**src/rtl/fb_write_arbiter.sv**
```systemverilog
// fb_write_arbiter
//   Round-robin arbiter for the single write port of the 640x480 1-bit frame
//   bitmap. It grants bounded bursts of single-pixel writes to NUM_REQ
//   requesters and turns out-of-range addresses into addr_err pulses.
//
//   Optional build macro FB_ARB_VBLANK_GATE_EN: when defined, grants and beats
//   are only accepted while vblank=1. An open burst stalls, keeping its grant,
//   while vblank=0. When undefined, vblank is ignored.
//
// Ports
//   clock, reset      system clock, asynchronous active-high reset
//   req[i]            requester i wants to write; held until its burst is done
//   req_addr          flattened addresses, requester i at [i*ADDR_W +: ADDR_W]
//   req_data[i]       pixel value of requester i
//   vblank            display scan is outside the active area
//   gnt               registered one-hot grant
//   wr_en/wr_addr/wr_data  bitmap write port, one cycle after an accepted beat
//   addr_err          one-cycle pulse: accepted beat addressed beyond PIX_MAX
//   busy              a grant is open
module fb_write_arbiter #(
   parameter int NUM_REQ   = 3,
   parameter int ADDR_W    = 19,
   parameter int PIX_MAX   = 307199,
   parameter int MAX_BURST = 16
) (
   input  logic                      clock,
   input  logic                      reset,
   input  logic [NUM_REQ-1:0]        req,
   input  logic [NUM_REQ*ADDR_W-1:0] req_addr,
   input  logic [NUM_REQ-1:0]        req_data,
   input  logic                      vblank,
   output logic [NUM_REQ-1:0]        gnt,
   output logic                      wr_en,
   output logic [ADDR_W-1:0]         wr_addr,
   output logic                      wr_data,
   output logic                      addr_err,
   output logic                      busy
);
   localparam int PTR_W = (NUM_REQ > 1) ? $clog2(NUM_REQ) : 1;
   localparam int CNT_W = $clog2(MAX_BURST) + 1;
   localparam logic [0:0] S_IDLE  = 1'b0;
   localparam logic [0:0] S_GRANT = 1'b1;
   localparam logic [CNT_W-1:0] LAST_BEAT = CNT_W'(MAX_BURST - 1);

   logic [0:0]        state;
   logic [PTR_W-1:0]  rr_ptr;
   logic [PTR_W-1:0]  win;
   logic [CNT_W-1:0]  beat_cnt;
   logic [PTR_W-1:0]  nxt;
   logic              gate;
   logic              accept;
   logic              addr_bad;
   logic [ADDR_W-1:0] sel_addr;
   int                idx;

`ifdef FB_ARB_VBLANK_GATE_EN
   assign gate = vblank;
`else
   logic unused_vblank;
   assign unused_vblank = vblank;
   assign gate = 1'b1;
`endif

   // Scan downward from rr_ptr+NUM_REQ to rr_ptr+1 so the last hit, i.e. the
   // requester closest after rr_ptr, is the one that sticks.
   always_comb begin
      nxt = rr_ptr;
      idx = 0;
      for (int k = NUM_REQ; k >= 1; k--) begin
         idx = (int'(rr_ptr) + k) % NUM_REQ;
         if (req[idx]) nxt = PTR_W'(idx);
      end
   end

   assign sel_addr = req_addr[win*ADDR_W +: ADDR_W];
   assign accept   = (state == S_GRANT) && req[win] && gate;
   assign addr_bad = sel_addr > ADDR_W'(PIX_MAX);
   assign busy     = (state == S_GRANT);

   always_ff @(posedge clock or posedge reset) begin
      if (reset) begin
         state    <= S_IDLE;
         rr_ptr   <= PTR_W'(NUM_REQ - 1);
         win      <= '0;
         beat_cnt <= '0;
         gnt      <= '0;
         wr_en    <= 1'b0;
         wr_addr  <= '0;
         wr_data  <= 1'b0;
         addr_err <= 1'b0;
      end else begin
         // Write side runs regardless of state: the last beat of a burst is
         // written on the same edge the grant drops.
         wr_en    <= accept && !addr_bad;
         addr_err <= accept && addr_bad;
         if (accept) begin
            wr_addr <= sel_addr;
            wr_data <= req_data[win];
         end
         if (state == S_IDLE) begin
            if (|req && gate) begin
               state    <= S_GRANT;
               win      <= nxt;
               gnt      <= NUM_REQ'(1) << nxt;
               beat_cnt <= '0;
            end
         end else begin
            if (!req[win] || (accept && beat_cnt == LAST_BEAT)) begin
               state  <= S_IDLE;
               gnt    <= '0;
               rr_ptr <= win;
            end else if (accept) begin
               beat_cnt <= beat_cnt + 1'b1;
            end
         end
      end
   end
endmodule

```
**config.mk**
```make
export PLATFORM = ihp-sg13g2
export DESIGN_NAME = fb_write_arbiter
export DESIGN_NICKNAME = d
export VERILOG_FILES = /design/src/rtl/fb_write_arbiter.sv
export SDC_FILE = /design/constraint.sdc
export NUM_CORES = 1
export LEC_CHECK = 0
export ABC_AREA = 1
export BUFFER_PORTS_ARGS = -buffer_cell sg13g2_buf_1
export CORE_UTILIZATION = 30
export CTS_BUF_LIST = sg13g2_buf_4 sg13g2_buf_8
export CTS_CLUSTER_SIZE = 4
export DETAILED_ROUTE_END_ITERATION = 8
export PLACE_DENSITY = 0.51
export SYNTH_ARGS = -nofsm -noshare
export SYNTH_HDL_FRONTEND = slang
export SYNTH_SLANG_ARGS = --single-unit
```
**constraint.sdc**
```tcl
create_clock -name clock -period 1.15 [get_ports clock]
set_input_delay 0.115 -clock clock [delete_from_list [all_inputs] [get_ports clock]]
set_output_delay 0.115 -clock clock [all_outputs]
set_load 0.01 [all_outputs]
```
After elaboration in Yosys (flattened, before gate mapping)
Index checks and enable logic that the tools add are counted.

Register bits after elaboration: 35. Input bits: 66.

$add $sub $neg: 4. $mul: 1. Div/mod/pow operators: 3. Magnitude comparators: 5. Eq/ne operators: 4. Shift operators: 2. Mux-type cells: 26. Bitwise logic cells: 1. Reduce and logical (&&, ||, !) cells: 13.

Operators by type and width (number): 32-bit by 4-bit less-than comparator with 1-bit output (second input constant) (3); 32-bit by 3-bit modulo with 32-bit output (second input constant) (3); 57-bit by 8-bit variable part select with 19-bit output (1); 5-bit two-way mux (4); 19-bit greater-than comparator (second input constant) (1); 1-bit two-way mux (11); 1-bit binary-select mux with 2-bit select (5); 3-bit two-way mux (3); 2-bit by 5-bit multiplier with 7-bit output (second input constant) (1); 2-bit by 2-bit adder with 3-bit output (second input constant) (2); 2-bit two-way mux (3); 2-bit AND reduction (3); 5-bit by 1-bit adder with 5-bit output (second input constant) (1); 5-bit by 4-bit equality test with 1-bit output (second input constant) (1); 1-bit logical AND (4); 2-bit by 1-bit != test with 1-bit output (second input constant) (2); 2-bit by 1-bit adder with 3-bit output (second input constant) (1); 2-bit by 3-bit less-than comparator with 1-bit output (second input constant) (1); 3-bit AND reduction (1); 3-bit OR reduction (1); 1-bit by 2-bit left shift with 3-bit output (first input constant) (1); 1-bit zero test (2); 2-bit != test (second input constant) (1); 2-bit nonzero test (1); 2 further kinds (2).

Longest topological paths before layout
Gate-level depths: netlist of run 1.

Depth after elaboration: 11. Depth in mapped cells: 11.

Worst setup path before layout of run 1
Ideal clock, no wire load.

Path kind: reg2reg. Start: register win[0]. End: register wr_addr[0]. Setup time: 117 ps. Arrival time: 835 ps. Required time: 1033 ps. Path slack: 198 ps. Stages on the path, launching flop included: 10. Path buffers: 2. Period minus slack after synthesis: 952 ps. Path through: dfrbpq_1 -> inv_1 -> nand2_1 -> nand3_1 -> o21ai_1 -> nand2_1 -> buf_4 -> buf_8 -> a21oi_1 -> a21o_1.

Longest elaborated chain between the ends: 3. Elaborated cells on any way between the ends: 5. Those cells by class: mul (1); shift (1); mux (2); reduce/logical (1).

RTL lines: start, declared (RTL line 47) `logic [PTR_W-1:0] win;`; start signal, assigned (RTL line 103) `win <= nxt;`; parallel branches: the longest is 3 deep, another holds 2-bit by 5-bit multiplier with 7-bit output; end signal, assigned (RTL line 97) `wr_addr <= sel_addr;`; end, declared (RTL line 34) `output logic [ADDR_W-1:0] wr_addr,`.

Parallel ways; which one is timed is not known. The select of a mux whose other input is x is not followed. A chain may end at the register's enable or synchronous reset.

Worst setup path in the final report of run 1
Start: register win[0]. End: register addr_err.

Longest elaborated chain between the ends: 4. Elaborated cells on any way between the ends: 7. Those cells by class: mul (1); order compare (1); shift (1); mux (2); reduce/logical (2).

RTL lines: 2-bit by 5-bit multiplier with 7-bit output / 1-bit binary-select mux with 2-bit select (equally long branches) (RTL line 75, 76); 57-bit by 8-bit variable part select with 19-bit output / 1-bit two-way mux (equally long branches) (RTL line 75, 76); 19-bit greater-than comparator / 1-bit logical AND (equally long branches) (RTL line 77, 76); 1-bit logical AND * (RTL line 95) `addr_err <= accept && addr_bad;`; end signal, assigned (RTL line 95); end, declared (RTL line 36) `output logic addr_err,`.

Mark *: on every way between the ends. The rest lies on a longest branch, timed or not. The select of a mux whose other input is x is not followed.

==> results of run 1 <==
-- path summary, 6_finish.rpt --
| path | start | end | slack, ps | depth (start not counted) |
|---|---|---|---|---|
| max reg2reg | win[0] | addr_err | 80 | 9 |
| max | win[0] | addr_err | 80 | 9 |
| min reg2reg | win[1] | rr_ptr[1] | 290 | 1 |
| max in group asynchronous | reset | wr_addr[13] | 620 | 3 |
| min in group asynchronous | reset | win[1] | 210 | 2 |
| min | req_addr[48] | wr_addr[10] | 130 | 4 |
-- metal layers --
| metal | global-route usage | vias to the layer above | routed length [µm] |
|---|---|---|---|
| Metal5 | 0 | - | 0 |
| Metal4 | 0 | 0 | 118 |
| Metal3 | 0.106 | 10 | 4520 |
| Metal2 | 0.136 | 830 | 4370 |
| Metal1 | - | 1106 | - |
-- synth_stat cells --
| cell type | n |
|---|---|
| sg13g2_nand2_2 | 2 |
| sg13g2_nor3_1 | 3 |
| sg13g2_a21o_1 | 14 |
| sg13g2_buf_8 | 2 |
| sg13g2_mux2_1 | 6 |
| sg13g2_nor2_2 | 1 |
| sg13g2_nand3b_1 | 1 |
| sg13g2_buf_2 | 5 |
| sg13g2_inv_1 | 18 |
| sg13g2_o21ai_1 | 23 |
| sg13g2_nor2b_1 | 3 |
| sg13g2_nand2_1 | 54 |
| sg13g2_a21oi_1 | 18 |
| sg13g2_nor2_1 | 16 |
| sg13g2_nand3_1 | 21 |
| sg13g2_nand2b_1 | 27 |
| sg13g2_inv_2 | 1 |
| sg13g2_dfrbpq_1 | 35 |
| sg13g2_buf_4 | 2 |
| sg13g2_buf_1 | 3 |
-- layout make-up --
cell class | instances | area [µm²]
clock buffers | 9 | 131
clock inverters | 5 | 27.2
fillers | 761 | 7010
inverters | 19 | 105
multi-input cells | 189 | 1710
flip-flops and latches | 35 | 1710
repair buffers | 122 | 938
-- tightest hold or removal path: stages --
cell	delay [ps]
sg13g2_buf_1	50
sg13g2_nand2_1	30
sg13g2_a21oi_1	50
sg13g2_a21o_1	70
-- placed cells by master (no fill, tap or decap) --
cell type        instances
sg13g2_nor2_2            2
sg13g2_buf_1           108
sg13g2_inv_2             1
sg13g2_nand3_1          21
sg13g2_nor2b_1           3
sg13g2_buf_4            14
sg13g2_nand3b_1          1
sg13g2_o21ai_1          23
sg13g2_a21oi_1          18
sg13g2_mux2_1            6
sg13g2_nand2_2           3
sg13g2_nor3_1            3
sg13g2_nand2_1          53
sg13g2_buf_2             9
sg13g2_inv_1            23
sg13g2_nand2b_1         27
sg13g2_dfrbpq_1         35
sg13g2_nor2_1           15
sg13g2_a21o_1           14
-- flip-flops by register name (all words and copies together), names as in the netlist --
register / flops
addr_err: 1
beat_cnt: 5
busy: 1
gnt: 3
rr_ptr: 2
win: 2
wr_addr: 19
wr_data: 1
wr_en: 1
-- cells by family (layout without fill, tap and decap cells) --
kind of cell	count (synthesis)	in the layout	synth area share
muxes	6	6	0.0297
AOI/OAI and AO/OA	55	55	0.150
buffers and inverters	31	155	0.0678
and+or+nand+nor	128	128	0.285
DFF	35	35	0.468
-- metrics by stage --
stage	util	hold slack, ps	cell area [µm²]
floorplan	-	249	3670
global placement	0.379	268	4410
detailed placement	0.379	265	4410
CTS	0.393	115	4570
global route	0.398	108	4620
finish	0.398	130	4620
-- power by group through the flow --
stage                     Combinational [mW]  Sequential (mW)  Clock, mW
final                                   2.18             2.59      0.598
after global routing                    2.48             2.64      0.671
after CTS                               2.15             2.59      0.618
after detailed placement                2.15             2.61          0
after global placement                  2.12             2.60          0
after floorplan                         1.38             2.67          0
-- what timing repair did --
item / 4_1_cts / 5_1_grt
setup endpoints to repair: 0 / 14
gates resized for setup: 0 / 8
setup buffers: 0 / 3
==> metrics.txt, run 1 <==
# TYPE chip_impl_metric gauge
chip_impl_metric{name="count_of_final_hold_check_violations",unit=""} 0
chip_impl_metric{name="antennaDiodeCount",unit=""} 0
chip_impl_metric{name="synthDominantCellAreaShare",unit=""} 0.468
chip_impl_metric{name="route.detailed.wl_per_inst",unit="µm"} 23.8
chip_impl_metric{name="crit_path_dat",unit="ps"} 1180
chip_impl_metric{name="min_period",unit="ps"} 1070
chip_impl_metric{name="portBuffers",unit=""} 90
chip_impl_metric{name="groute.usage.overall",unit=""} 0.0596
chip_impl_metric{name="post-route-period-util",unit=""} 0.932
chip_impl_metric{name="core",unit="µm²"} 11600
chip_impl_info{name="clock_tree_from_tritoncts",value="built"} 1
chip_impl_metric{name="max-vdd-ir-drop",unit="mV"} 9.32
chip_impl_metric{name="critPathRequiredTime",unit="ps"} 1260
chip_impl_metric{name="slowest_stage_delay_on_critical_path",unit="ps"} 210
chip_impl_info{name="ctsRootBufferMaster",value="sg13g2_buf_4"} 1
chip_impl_metric{name="netlist_area",unit="µm²"} 3670
chip_impl_metric{name="power_per_cell_area",unit="nW/µm²"} 1160
chip_impl_metric{name="worst-path-max-fanout",unit=""} 8
chip_impl_metric{name="switching_power",unit="mW"} 1.71
chip_impl_metric{name="swShare",unit=""} 0.318
chip_impl_info{name="rsz0062_at_grt",value="yes"} 1
chip_impl_metric{name="totalWireLength",unit="µm"} 9010
chip_impl_metric{name="drt_pass1_iterations",unit=""} 4
chip_impl_metric{name="placement.setup.worst_slack",unit="ps"} 60.3
chip_impl_metric{name="max_slew.worst_pin.slew",unit="ps"} 256
chip_impl_metric{name="leakage_power",unit="nW"} 455
chip_impl_metric{name="setup-violations-final",unit=""} 0
chip_impl_metric{name="intPower",unit="mW"} 3.66
chip_impl_metric{name="highest_attainable_clock_frequency",unit="MHz"} 933
chip_impl_metric{name="worstSkewPairLatency",unit="ps"} 230
chip_impl_metric{name="detailedPlacementHpwl",unit="µm"} 7370
chip_impl_metric{name="max_cap_viol_count",unit=""} 0
chip_impl_metric{name="well_tap_count",unit=""} 0
chip_impl_metric{name="rows",unit=""} 28
chip_impl_metric{name="yosys_warnings",unit=""} 1
chip_impl_info{name="critical_path.slowest_cell",value="sg13g2_dfrbpq_1"} 1
chip_impl_metric{name="cts-root-to-sink-buffers",unit=""} 2
chip_impl_info{name="path_delay_family",value="buffers and inverters"} 1
chip_impl_metric{name="cts.hold.buffers_added",unit=""} 0
chip_impl_info{name="path_common_cell",value="sg13g2_nand2_1"} 1
chip_impl_metric{name="vias_in_the_first_global_route",unit=""} 2094
chip_impl_metric{name="die-height",unit="µm"} 146
chip_impl_metric{name="fin_skew",unit="ps"} 7.09
chip_impl_info{name="netlist_top_cells_area",value="sg13g2_dfrbpq_1 47%, sg13g2_nand2_1 11%, sg13g2_nand2b_1 6.7%"} 1
chip_impl_metric{name="slew_violations",unit=""} 0
chip_impl_metric{name="seqPwrFrac",unit=""} 0.482
chip_impl_metric{name="die_x",unit="µm"} 146
chip_impl_metric{name="syn_area_per_cell",unit="µm²"} 14.4
chip_impl_metric{name="clk_pin_slew_worst_paths",unit="ps"} 40
chip_impl_metric{name="number_of_sinks_handled_by_clock_tree_synthesis",unit=""} 35
chip_impl_info{name="worstSetupEndpointType",value="register"} 1
chip_impl_metric{name="start_util",unit=""} 0.315
chip_impl_metric{name="syn2layout_area_growth",unit="%"} 26.2
chip_impl_metric{name="gp_routability_congestion",unit=""} 0.562
chip_impl_metric{name="antenna_violating_nets_post_route",unit=""} 0
chip_impl_metric{name="antenna_found_initial",unit=""} 0
chip_impl_info{name="critPathKind",value="register to register"} 1
chip_impl_metric{name="cts_made_buffers",unit=""} 9
chip_impl_metric{name="cts.htree.levels",unit=""} 3
chip_impl_metric{name="via_total_after_detailed_routing",unit=""} 1946
chip_impl_metric{name="power.clock.fraction",unit=""} 0.111
chip_impl_metric{name="yosys.cell_types.count",unit=""} 20
chip_impl_metric{name="sum_of_overflow_across_all_layers_after_global_routing",unit=""} 0
chip_impl_metric{name="synth_nets",unit=""} 321
chip_impl_metric{name="drc",unit=""} 0
chip_impl_metric{name="max_slew_margin",unit=""} 0.898
chip_impl_info{name="run_status",value="finished clean"} 1
chip_impl_metric{name="total_of_flip_flops_plus_latches_after_synthesis",unit=""} 35
chip_impl_metric{name="design.die.area",unit="µm²"} 21200
chip_impl_metric{name="drive_gt1_frac",unit=""} 0.0765
chip_impl_metric{name="layout_setup_ws",unit="ps"} 78.0
chip_impl_metric{name="drt_first_iter_violations",unit=""} 63
chip_impl_metric{name="layout.nets",unit=""} 442
chip_impl_metric{name="fin_total_pwr",unit="mW"} 5.37
chip_impl_info{name="crit_path_cell_trace",value="inv_1 -> buf_4 -> buf_2 -> nor2_1 -> o21ai_1 -> nand2_1 -> nand2_1 -> nand2_1 -> nor2_1"} 1
chip_impl_metric{name="yosysSeqAreaShare",unit=""} 0.468
chip_impl_metric{name="critical_path.n_buffers_inverters",unit=""} 3
chip_impl_metric{name="route.detailed.vias_per_inst",unit=""} 5.13
chip_impl_metric{name="io_pins",unit=""} 92
chip_impl_metric{name="grt_start_max_net_pins",unit=""} 9
chip_impl_info{name="hp-class",value="primary input to register"} 1
chip_impl_info{name="synth_largest_area_cell",value="sg13g2_dfrbpq_1"} 1
chip_impl_info{name="element_type_at_the_critical_path_start",value="register"} 1
chip_impl_metric{name="power.share.combinational",unit=""} 0.407
chip_impl_metric{name="max_fanout_violation_count",unit=""} 0
chip_impl_metric{name="grt_first_pass_wirelength",unit="µm"} 13600
chip_impl_metric{name="dpl.cell_count",unit=""} 362
chip_impl_metric{name="finalNonFillerCells",unit=""} 379
chip_impl_metric{name="sum_neg_setup_slack",unit="ps"} 0
chip_impl_metric{name="syn-instance-count",unit=""} 255
Note: power is estimated with default switching activity, not from simulation.
==> run 2, diff against run 1 <==
--- a/config.mk
+++ b/config.mk
@@ -7,11 +7,12 @@
 export LEC_CHECK = 0
 export ABC_AREA = 1
 export BUFFER_PORTS_ARGS = -buffer_cell sg13g2_buf_1
+export CORE_ASPECT_RATIO = 1.75
 export CORE_UTILIZATION = 30
 export CTS_BUF_LIST = sg13g2_buf_4 sg13g2_buf_8
 export CTS_CLUSTER_SIZE = 4
 export DETAILED_ROUTE_END_ITERATION = 8
-export PLACE_DENSITY = 0.51
+export PLACE_DENSITY = 0.59
 export SYNTH_ARGS = -nofsm -noshare
 export SYNTH_HDL_FRONTEND = slang
 export SYNTH_SLANG_ARGS = --single-unit
==> run 2 against run 1 <==
Against the previous run:
- worst setup slack got worse by 14 ps
- worst hold slack better by 62 ps
- final cell count did not move
- sequential share of layout area shrank 0.96 points
- routed wire length decreased by 0.13%
- critical path type unchanged
- critical endpoint is now wr_addr[9]
- highest routed layer unchanged
==> metrics.txt, run 2 (same netlist as run 1, synthesis figures left out) <==
# TYPE chip_impl_metric gauge
chip_impl_info{name="run_status",value="finished clean"} 1
chip_impl_metric{name="detailedPlacementHpwl",unit="µm"} 7550
chip_impl_info{name="layout.cells.most_common_list",value="105 x sg13g2_buf_1, 52 x sg13g2_nand2_1, 33 x sg13g2_dfrbpq_1"} 1
chip_impl_metric{name="setup-violations-final",unit=""} 0
chip_impl_metric{name="cts-root-to-sink-buffers",unit=""} 2
chip_impl_info{name="worstSetupEndpointType",value="register"} 1
chip_impl_info{name="layout_commonest_cell",value="sg13g2_buf_1"} 1
chip_impl_metric{name="drive_gt1_frac",unit=""} 0.0950
chip_impl_metric{name="vias_in_the_first_global_route",unit=""} 2053
chip_impl_metric{name="sum_neg_setup_slack",unit="ps"} 0
chip_impl_info{name="hold_path.startpoint",value="req_data[2]"} 1
chip_impl_metric{name="syn2layout_area_growth",unit="%"} 29.8
chip_impl_metric{name="worst-path-max-fanout",unit=""} 7
chip_impl_metric{name="holdWs",unit="ps"} 192
chip_impl_metric{name="clk_pin_slew_worst_paths",unit="ps"} 30
chip_impl_metric{name="highest_attainable_clock_frequency",unit="MHz"} 920
chip_impl_metric{name="min_period",unit="ps"} 1090
chip_impl_metric{name="max_fanout_violation_count",unit=""} 0
chip_impl_metric{name="post-route-period-util",unit=""} 0.945
chip_impl_metric{name="core",unit="µm²"} 11900
chip_impl_metric{name="worstSkewPairLatency",unit="ps"} 170
chip_impl_metric{name="count_of_final_hold_check_violations",unit=""} 0
chip_impl_metric{name="placedInstanceArea",unit="µm²"} 4420
chip_impl_metric{name="fin_total_pwr",unit="mW"} 5.79
chip_impl_metric{name="gp_routability_congestion",unit=""} 0.541
chip_impl_metric{name="sum_of_overflow_across_all_layers_after_global_routing",unit=""} 0
chip_impl_metric{name="drt-metal2-wl",unit="µm"} 5420
chip_impl_metric{name="route.detailed.wl_per_inst",unit="µm"} 23.7
chip_impl_metric{name="slowest_stage_delay_on_critical_path",unit="ps"} 200
chip_impl_metric{name="via_total_after_detailed_routing",unit=""} 2019
chip_impl_metric{name="design.die.area",unit="µm²"} 21500
chip_impl_metric{name="drt_first_iter_violations",unit=""} 100
chip_impl_metric{name="drt_pass1_iterations",unit=""} 4
chip_impl_info{name="critPathLaunch",value="win[0]"} 1
chip_impl_info{name="timing.rr.start",value="win[0]"} 1
chip_impl_metric{name="groute.usage.overall",unit=""} 0.0593
chip_impl_metric{name="max-vdd-ir-drop",unit="mV"} 14.3
chip_impl_info{name="element_type_at_the_critical_path_start",value="register"} 1
chip_impl_metric{name="leakage_power",unit="nW"} 463
chip_impl_metric{name="antenna_violating_nets_post_route",unit=""} 0
chip_impl_metric{name="well_tap_count",unit=""} 0
chip_impl_metric{name="finish.instance_area",unit="µm²"} 4760
chip_impl_metric{name="route.detailed.vias_per_inst",unit=""} 5.33
chip_impl_info{name="critPathKind",value="register to register"} 1
chip_impl_metric{name="dr_wl_metal4",unit="µm"} 125
chip_impl_info{name="rsz0062_at_grt",value="yes"} 1
chip_impl_metric{name="cts.htree.levels",unit=""} 3
chip_impl_metric{name="totalWireLength",unit="µm"} 9000
chip_impl_info{name="critical_path.slowest_cell",value="sg13g2_dfrbpq_2"} 1
chip_impl_metric{name="grt_first_pass_wirelength",unit="µm"} 13700
chip_impl_metric{name="cts.hold.buffers_added",unit=""} 0
chip_impl_info{name="hp-class",value="primary input to register"} 1
chip_impl_metric{name="fin_skew",unit="ps"} 2.11
chip_impl_metric{name="die-height",unit="µm"} 181
chip_impl_info{name="top_register",value="wr_addr"} 1
chip_impl_metric{name="power_per_cell_area",unit="nW/µm²"} 1220
chip_impl_metric{name="portBuffers",unit=""} 90
chip_impl_metric{name="max_cap_viol_count",unit=""} 0
chip_impl_info{name="ctsRootBufferMaster",value="sg13g2_buf_8"} 1
chip_impl_info{name="path_common_cell",value="sg13g2_buf_2"} 1
chip_impl_metric{name="cts_made_buffers",unit=""} 9
chip_impl_metric{name="antenna_found_initial",unit=""} 0
chip_impl_metric{name="antennaDiodeCount",unit=""} 0
chip_impl_metric{name="start_util",unit=""} 0.307
chip_impl_metric{name="layout.nets",unit=""} 442
chip_impl_metric{name="crit_path_dat",unit="ps"} 1140
chip_impl_metric{name="critPathRequiredTime",unit="ps"} 1200
chip_impl_metric{name="slew_violations",unit=""} 0
chip_impl_metric{name="number_of_sinks_handled_by_clock_tree_synthesis",unit=""} 35
chip_impl_metric{name="die_x",unit="µm"} 119
chip_impl_metric{name="max_slew_margin",unit=""} 0.919
chip_impl_info{name="crit_path_cell_trace",value="buf_2 -> nand2_1 -> nand3_1 -> o21ai_1 -> nand2_2 -> buf_2 -> buf_4 -> a21oi_1 -> a21o_1"} 1
chip_impl_metric{name="rows",unit=""} 38
chip_impl_metric{name="flip_flop_count_of_the_largest_register_all_copies_and_words_added",unit=""} 19
chip_impl_metric{name="routed-wl-metal3",unit="µm"} 3450
chip_impl_metric{name="drc",unit=""} 0
chip_impl_info{name="clock_tree_from_tritoncts",value="built"} 1
chip_impl_metric{name="grt_start_max_net_pins",unit=""} 9
chip_impl_metric{name="max_slew.worst_pin.slew",unit="ps"} 203
chip_impl_info{name="regs_by_ff_count",value="wr_addr (19), beat_cnt (5), gnt (3)"} 1
chip_impl_metric{name="io_pins",unit=""} 92
[run 2: changes by cell type in the layout (fill, tap and decap cells not counted)]
cell,before,now
sg13g2_a21oi_1,18,17
sg13g2_a21oi_2,0,1
sg13g2_buf_1,108,105
sg13g2_buf_2,9,10
sg13g2_buf_4,14,5
sg13g2_buf_8,0,11
sg13g2_dfrbpq_1,35,33
sg13g2_dfrbpq_2,0,2
sg13g2_inv_2,1,0
sg13g2_inv_4,0,1
sg13g2_nand2_1,53,52
sg13g2_nand2_2,3,4
[run 2: cell type report]
cell class                      count  area [µm²]
Multi-Input combinational cell    189        1720
Sequential cell                    35        1720
Inverter                           19         109
Clock inverter                      5        27.2
Timing Repair Buffer              122         973
Clock buffer                        9         212
Fill cell                         807        7170
[run 2: power breakdown]
| group | internal, mW | total (mW) | switching, mW |
|---|---|---|---|
| registers | 2.42 | 2.61 | 0.189 |
| logic | 0.995 | 2.26 | 1.26 |
| clock network | 0.586 | 0.919 | 0.332 |
| total | 4.00 | 5.79 | 1.78 |
[run 2: critical path, delay by kind of cell, from the launching register on]
family / cells / cell delay, ps
AND/OR/NAND/NOR: 3 / 240
flip-flops: 1 / 200
buffers and inverters: 3 / 300
AO/OA/AOI/OAI: 3 / 240
[run 2: metrics by stage]
step | utilization | std cells | worst slack [ps]
after CTS | 0.391 | 375 | 2.60
after detailed placement | 0.371 | 361 | -3.68
after floorplan | - | 255 | 198
after global placement | 0.371 | 361 | -2.30
after global routing | 0.399 | 379 | -4.34
final | 0.399 | 379 | 63.6
[run 2: path summary, 6_finish.rpt]
| check | end | slack, ps | depth (start not counted) |
|---|---|---|---|
| min in group asynchronous | wr_addr[5] | 250 | 2 |
| hold reg to reg | beat_cnt[4] | 280 | 2 |
| max in group asynchronous | wr_addr[0] | 580 | 4 |
| setup reg to reg | wr_addr[9] | 60 | 9 |
| setup / recovery | wr_addr[9] | 60 | 9 |
| hold / removal | wr_data | 190 | 4 |
[run 2: what timing repair did]
| action | in CTS | in global routing |
|---|---|---|
| pin swaps | 0 | 2 |
| endpoints found under the setup margin | 8 | 21 |
| resized for setup | 2 | 15 |
| setup buffers | 0 | 4 |
[run 2: routing by layer]
metal / share of wire / vias up / global-route usage
Metal1: - / 1106 / -
Metal2: 0.60 / 886 / 0.167
Metal4: 0.014 / 0 / 0
Metal3: 0.38 / 27 / 0.0803
Metal5: 0 / - / 0
==> run 3, diff against run 2 <==
==> constraint.sdc (replaced) <==
create_clock -name clock -period 1.15 [get_ports clock]
set_input_delay 0.23 -clock clock [delete_from_list [all_inputs] [get_ports clock]]
set_output_delay 0.23 -clock clock [all_outputs]
set_load 0.01 [all_outputs]
==> run 3 against run 2 <==
Against the previous run:
- power is 1.8% higher
- via count is 1.4% lower
- routed wire length is 0.67% higher
- register-to-register slack hardly changed
- largest power group unchanged
- critical path depth is 1 higher
- clock power is 1% higher
- critical endpoint is now beat_cnt[3]
- critical path type unchanged
- highest routed layer unchanged
==> metrics.txt, run 3 (same netlist as run 1, synthesis figures left out) <==
# TYPE chip_impl_metric gauge
chip_impl_info{name="layout_commonest_cell",value="sg13g2_buf_1"} 1
chip_impl_metric{name="layout.nets",unit=""} 448
chip_impl_metric{name="clk_pin_slew_worst_paths",unit="ps"} 30
chip_impl_metric{name="drt_first_iter_violations",unit=""} 109
chip_impl_info{name="crit_path_cell_trace",value="inv_4 -> nor2_2 -> inv_2 -> o21ai_1 -> buf_2 -> nand3_1 -> nand2_2 -> buf_8 -> buf_1 -> o21ai_1"} 1
chip_impl_metric{name="route.detailed.vias_per_inst",unit=""} 5.17
chip_impl_metric{name="highest_attainable_clock_frequency",unit="MHz"} 919
chip_impl_metric{name="design.die.area",unit="µm²"} 21500
chip_impl_metric{name="detailedPlacementHpwl",unit="µm"} 7590
chip_impl_metric{name="crit_path_dat",unit="ps"} 1140
chip_impl_metric{name="vias_in_the_first_global_route",unit=""} 2054
chip_impl_info{name="path_delay_family",value="buffers and inverters"} 1
chip_impl_info{name="top_register",value="wr_addr"} 1
chip_impl_metric{name="critPathRequiredTime",unit="ps"} 1200
chip_impl_metric{name="core",unit="µm²"} 11900
chip_impl_metric{name="max_slew_margin",unit=""} 0.915
chip_impl_metric{name="min_period",unit="ps"} 1090
chip_impl_metric{name="cts-root-to-sink-buffers",unit=""} 2
chip_impl_metric{name="post-route-period-util",unit=""} 0.946
chip_impl_metric{name="well_tap_count",unit=""} 0
chip_impl_info{name="run_status",value="finished clean"} 1
chip_impl_metric{name="antenna_violating_nets_post_route",unit=""} 0
chip_impl_metric{name="die_x",unit="µm"} 119
chip_impl_metric{name="portBuffers",unit=""} 90
chip_impl_info{name="hp-class",value="register to register"} 1
chip_impl_metric{name="placement.setup.worst_slack",unit="ps"} 13.1
chip_impl_metric{name="via_total_after_detailed_routing",unit=""} 1991
chip_impl_info{name="critical_path.slowest_cell",value="sg13g2_dfrbpq_2"} 1
chip_impl_metric{name="die-height",unit="µm"} 181
chip_impl_metric{name="power_per_cell_area",unit="nW/µm²"} 1220
chip_impl_metric{name="slew_violations",unit=""} 0
chip_impl_metric{name="totalWireLength",unit="µm"} 9060
chip_impl_info{name="worstSetupEndpointType",value="register"} 1
chip_impl_metric{name="io_pins",unit=""} 92
chip_impl_metric{name="grt_start_max_net_pins",unit=""} 9
chip_impl_info{name="path_common_cell",value="sg13g2_o21ai_1"} 1
chip_impl_info{name="layout.cells.most_common_list",value="108 x sg13g2_buf_1, 50 x sg13g2_nand2_1, 33 x sg13g2_dfrbpq_1"} 1
chip_impl_metric{name="cts_made_buffers",unit=""} 9
chip_impl_metric{name="drive_gt1_frac",unit=""} 0.109
chip_impl_metric{name="flip_flop_count_of_the_largest_register_all_copies_and_words_added",unit=""} 19
chip_impl_metric{name="max_slew.worst_pin.slew",unit="ps"} 214
chip_impl_metric{name="cts.htree.levels",unit=""} 3
chip_impl_metric{name="gp_routability_congestion",unit=""} 0.528
chip_impl_metric{name="number_of_sinks_handled_by_clock_tree_synthesis",unit=""} 35
chip_impl_info{name="critPathKind",value="register to register"} 1
chip_impl_info{name="ctsRootBufferMaster",value="sg13g2_buf_8"} 1
chip_impl_metric{name="worstSkewPairLatency",unit="ps"} 170
chip_impl_metric{name="max-vdd-ir-drop",unit="mV"} 13.3
chip_impl_metric{name="grt_first_pass_wirelength",unit="µm"} 13800
chip_impl_metric{name="drc",unit=""} 0
chip_impl_metric{name="slowest_stage_delay_on_critical_path",unit="ps"} 200
chip_impl_info{name="element_type_at_the_critical_path_start",value="register"} 1
chip_impl_metric{name="setup-violations-final",unit=""} 0
chip_impl_metric{name="leakage_power",unit="nW"} 460
chip_impl_metric{name="max_fanout_violation_count",unit=""} 0
chip_impl_metric{name="layout_setup_ws",unit="ps"} 62.2
chip_impl_metric{name="worst-path-max-fanout",unit=""} 5
chip_impl_metric{name="cts.hold.buffers_added",unit=""} 0
chip_impl_metric{name="route.detailed.wl_per_inst",unit="µm"} 23.5
chip_impl_metric{name="holdWs",unit="ps"} 286
chip_impl_metric{name="fillCellCount",unit=""} 797
chip_impl_metric{name="fin_skew",unit="ps"} 1.67
chip_impl_info{name="regs_by_ff_count",value="wr_addr (19), beat_cnt (5), gnt (3)"} 1
chip_impl_metric{name="groute.usage.overall",unit=""} 0.0595
chip_impl_metric{name="drt_pass1_iterations",unit=""} 4
chip_impl_info{name="clock_tree_from_tritoncts",value="built"} 1
chip_impl_metric{name="antennaDiodeCount",unit=""} 0
chip_impl_metric{name="count_of_final_hold_check_violations",unit=""} 0
chip_impl_metric{name="syn2layout_area_growth",unit="%"} 32.2
chip_impl_metric{name="antenna_found_initial",unit=""} 0
chip_impl_metric{name="critical_path.n_buffers_inverters",unit=""} 5
chip_impl_metric{name="max_cap_viol_count",unit=""} 0
chip_impl_metric{name="start_util",unit=""} 0.307
chip_impl_metric{name="sum_of_overflow_across_all_layers_after_global_routing",unit=""} 0
chip_impl_metric{name="rows",unit=""} 38
[run 3: worst reg2reg max path: cells and delay by family, from the launching register on]
family / cells / stage delay (ps)
simple gates: 3 / 240
buf+inv: 5 / 340
compound gates: 2 / 180
flops: 1 / 200
[run 3: layout make-up]
type                    count  area, µm²  area share
clock inverters             5       27.2     0.00562
inverters                  19        112      0.0232
repair buffers            128       1050       0.218
multi-input cells         189       1720       0.355
flip-flops and latches     35       1720       0.355
clock buffers               9        212      0.0438
[run 3: report_power, final]
part | switching (mW) | total [mW] | internal, mW
Combinational | 1.25 | 2.33 | 1.08
Clock | 0.342 | 0.929 | 0.586
Sequential | 0.207 | 2.63 | 2.42
Total | 1.80 | 5.89 | 4.09
[run 3: worst paths after layout]
kind,cells after the start,startpoint,slack (ps),endpoint
worst max-delay path,10,win[1],60,beat_cnt[3]
worst min-delay path,2,beat_cnt[4],290,beat_cnt[4]
worst max register to register,10,win[1],60,beat_cnt[3]
worst min register to register,2,beat_cnt[4],290,beat_cnt[4]
max in group asynchronous,4,reset,460,wr_data
min in group asynchronous,2,reset,430,win[0]
[run 3: stage by stage]
stage | TNS [ps] | util | power [mW] | std cells | area (µm²)
3_3_place_gp | 0 | 0.375 | 4.77 | 367 | 4480
3_5_place_dp | 0 | 0.375 | 4.81 | 367 | 4480
2_1_floorplan | 0 | - | 4.05 | 255 | 3670
5_1_grt | -92.7 | 0.406 | 6.32 | 385 | 4840
4_1_cts | 0 | 0.395 | 5.75 | 381 | 4720
6_report | 0 | 0.406 | 5.89 | 385 | 4840
[run 3: repair_timing]
action / 4_1_cts / 5_1_grt
endpoints found under the setup margin: 0 / 28
gates resized for setup: 0 / 21
setup buffers: 0 / 4
[run 3: layer usage]
metal   wire [µm]  GRT usage  up-vias
Metal1          -          -     1124
Metal2       5610      0.168      848
Metal3       3360     0.0796       19
Metal4         86          0        0
Metal5          0          0        -
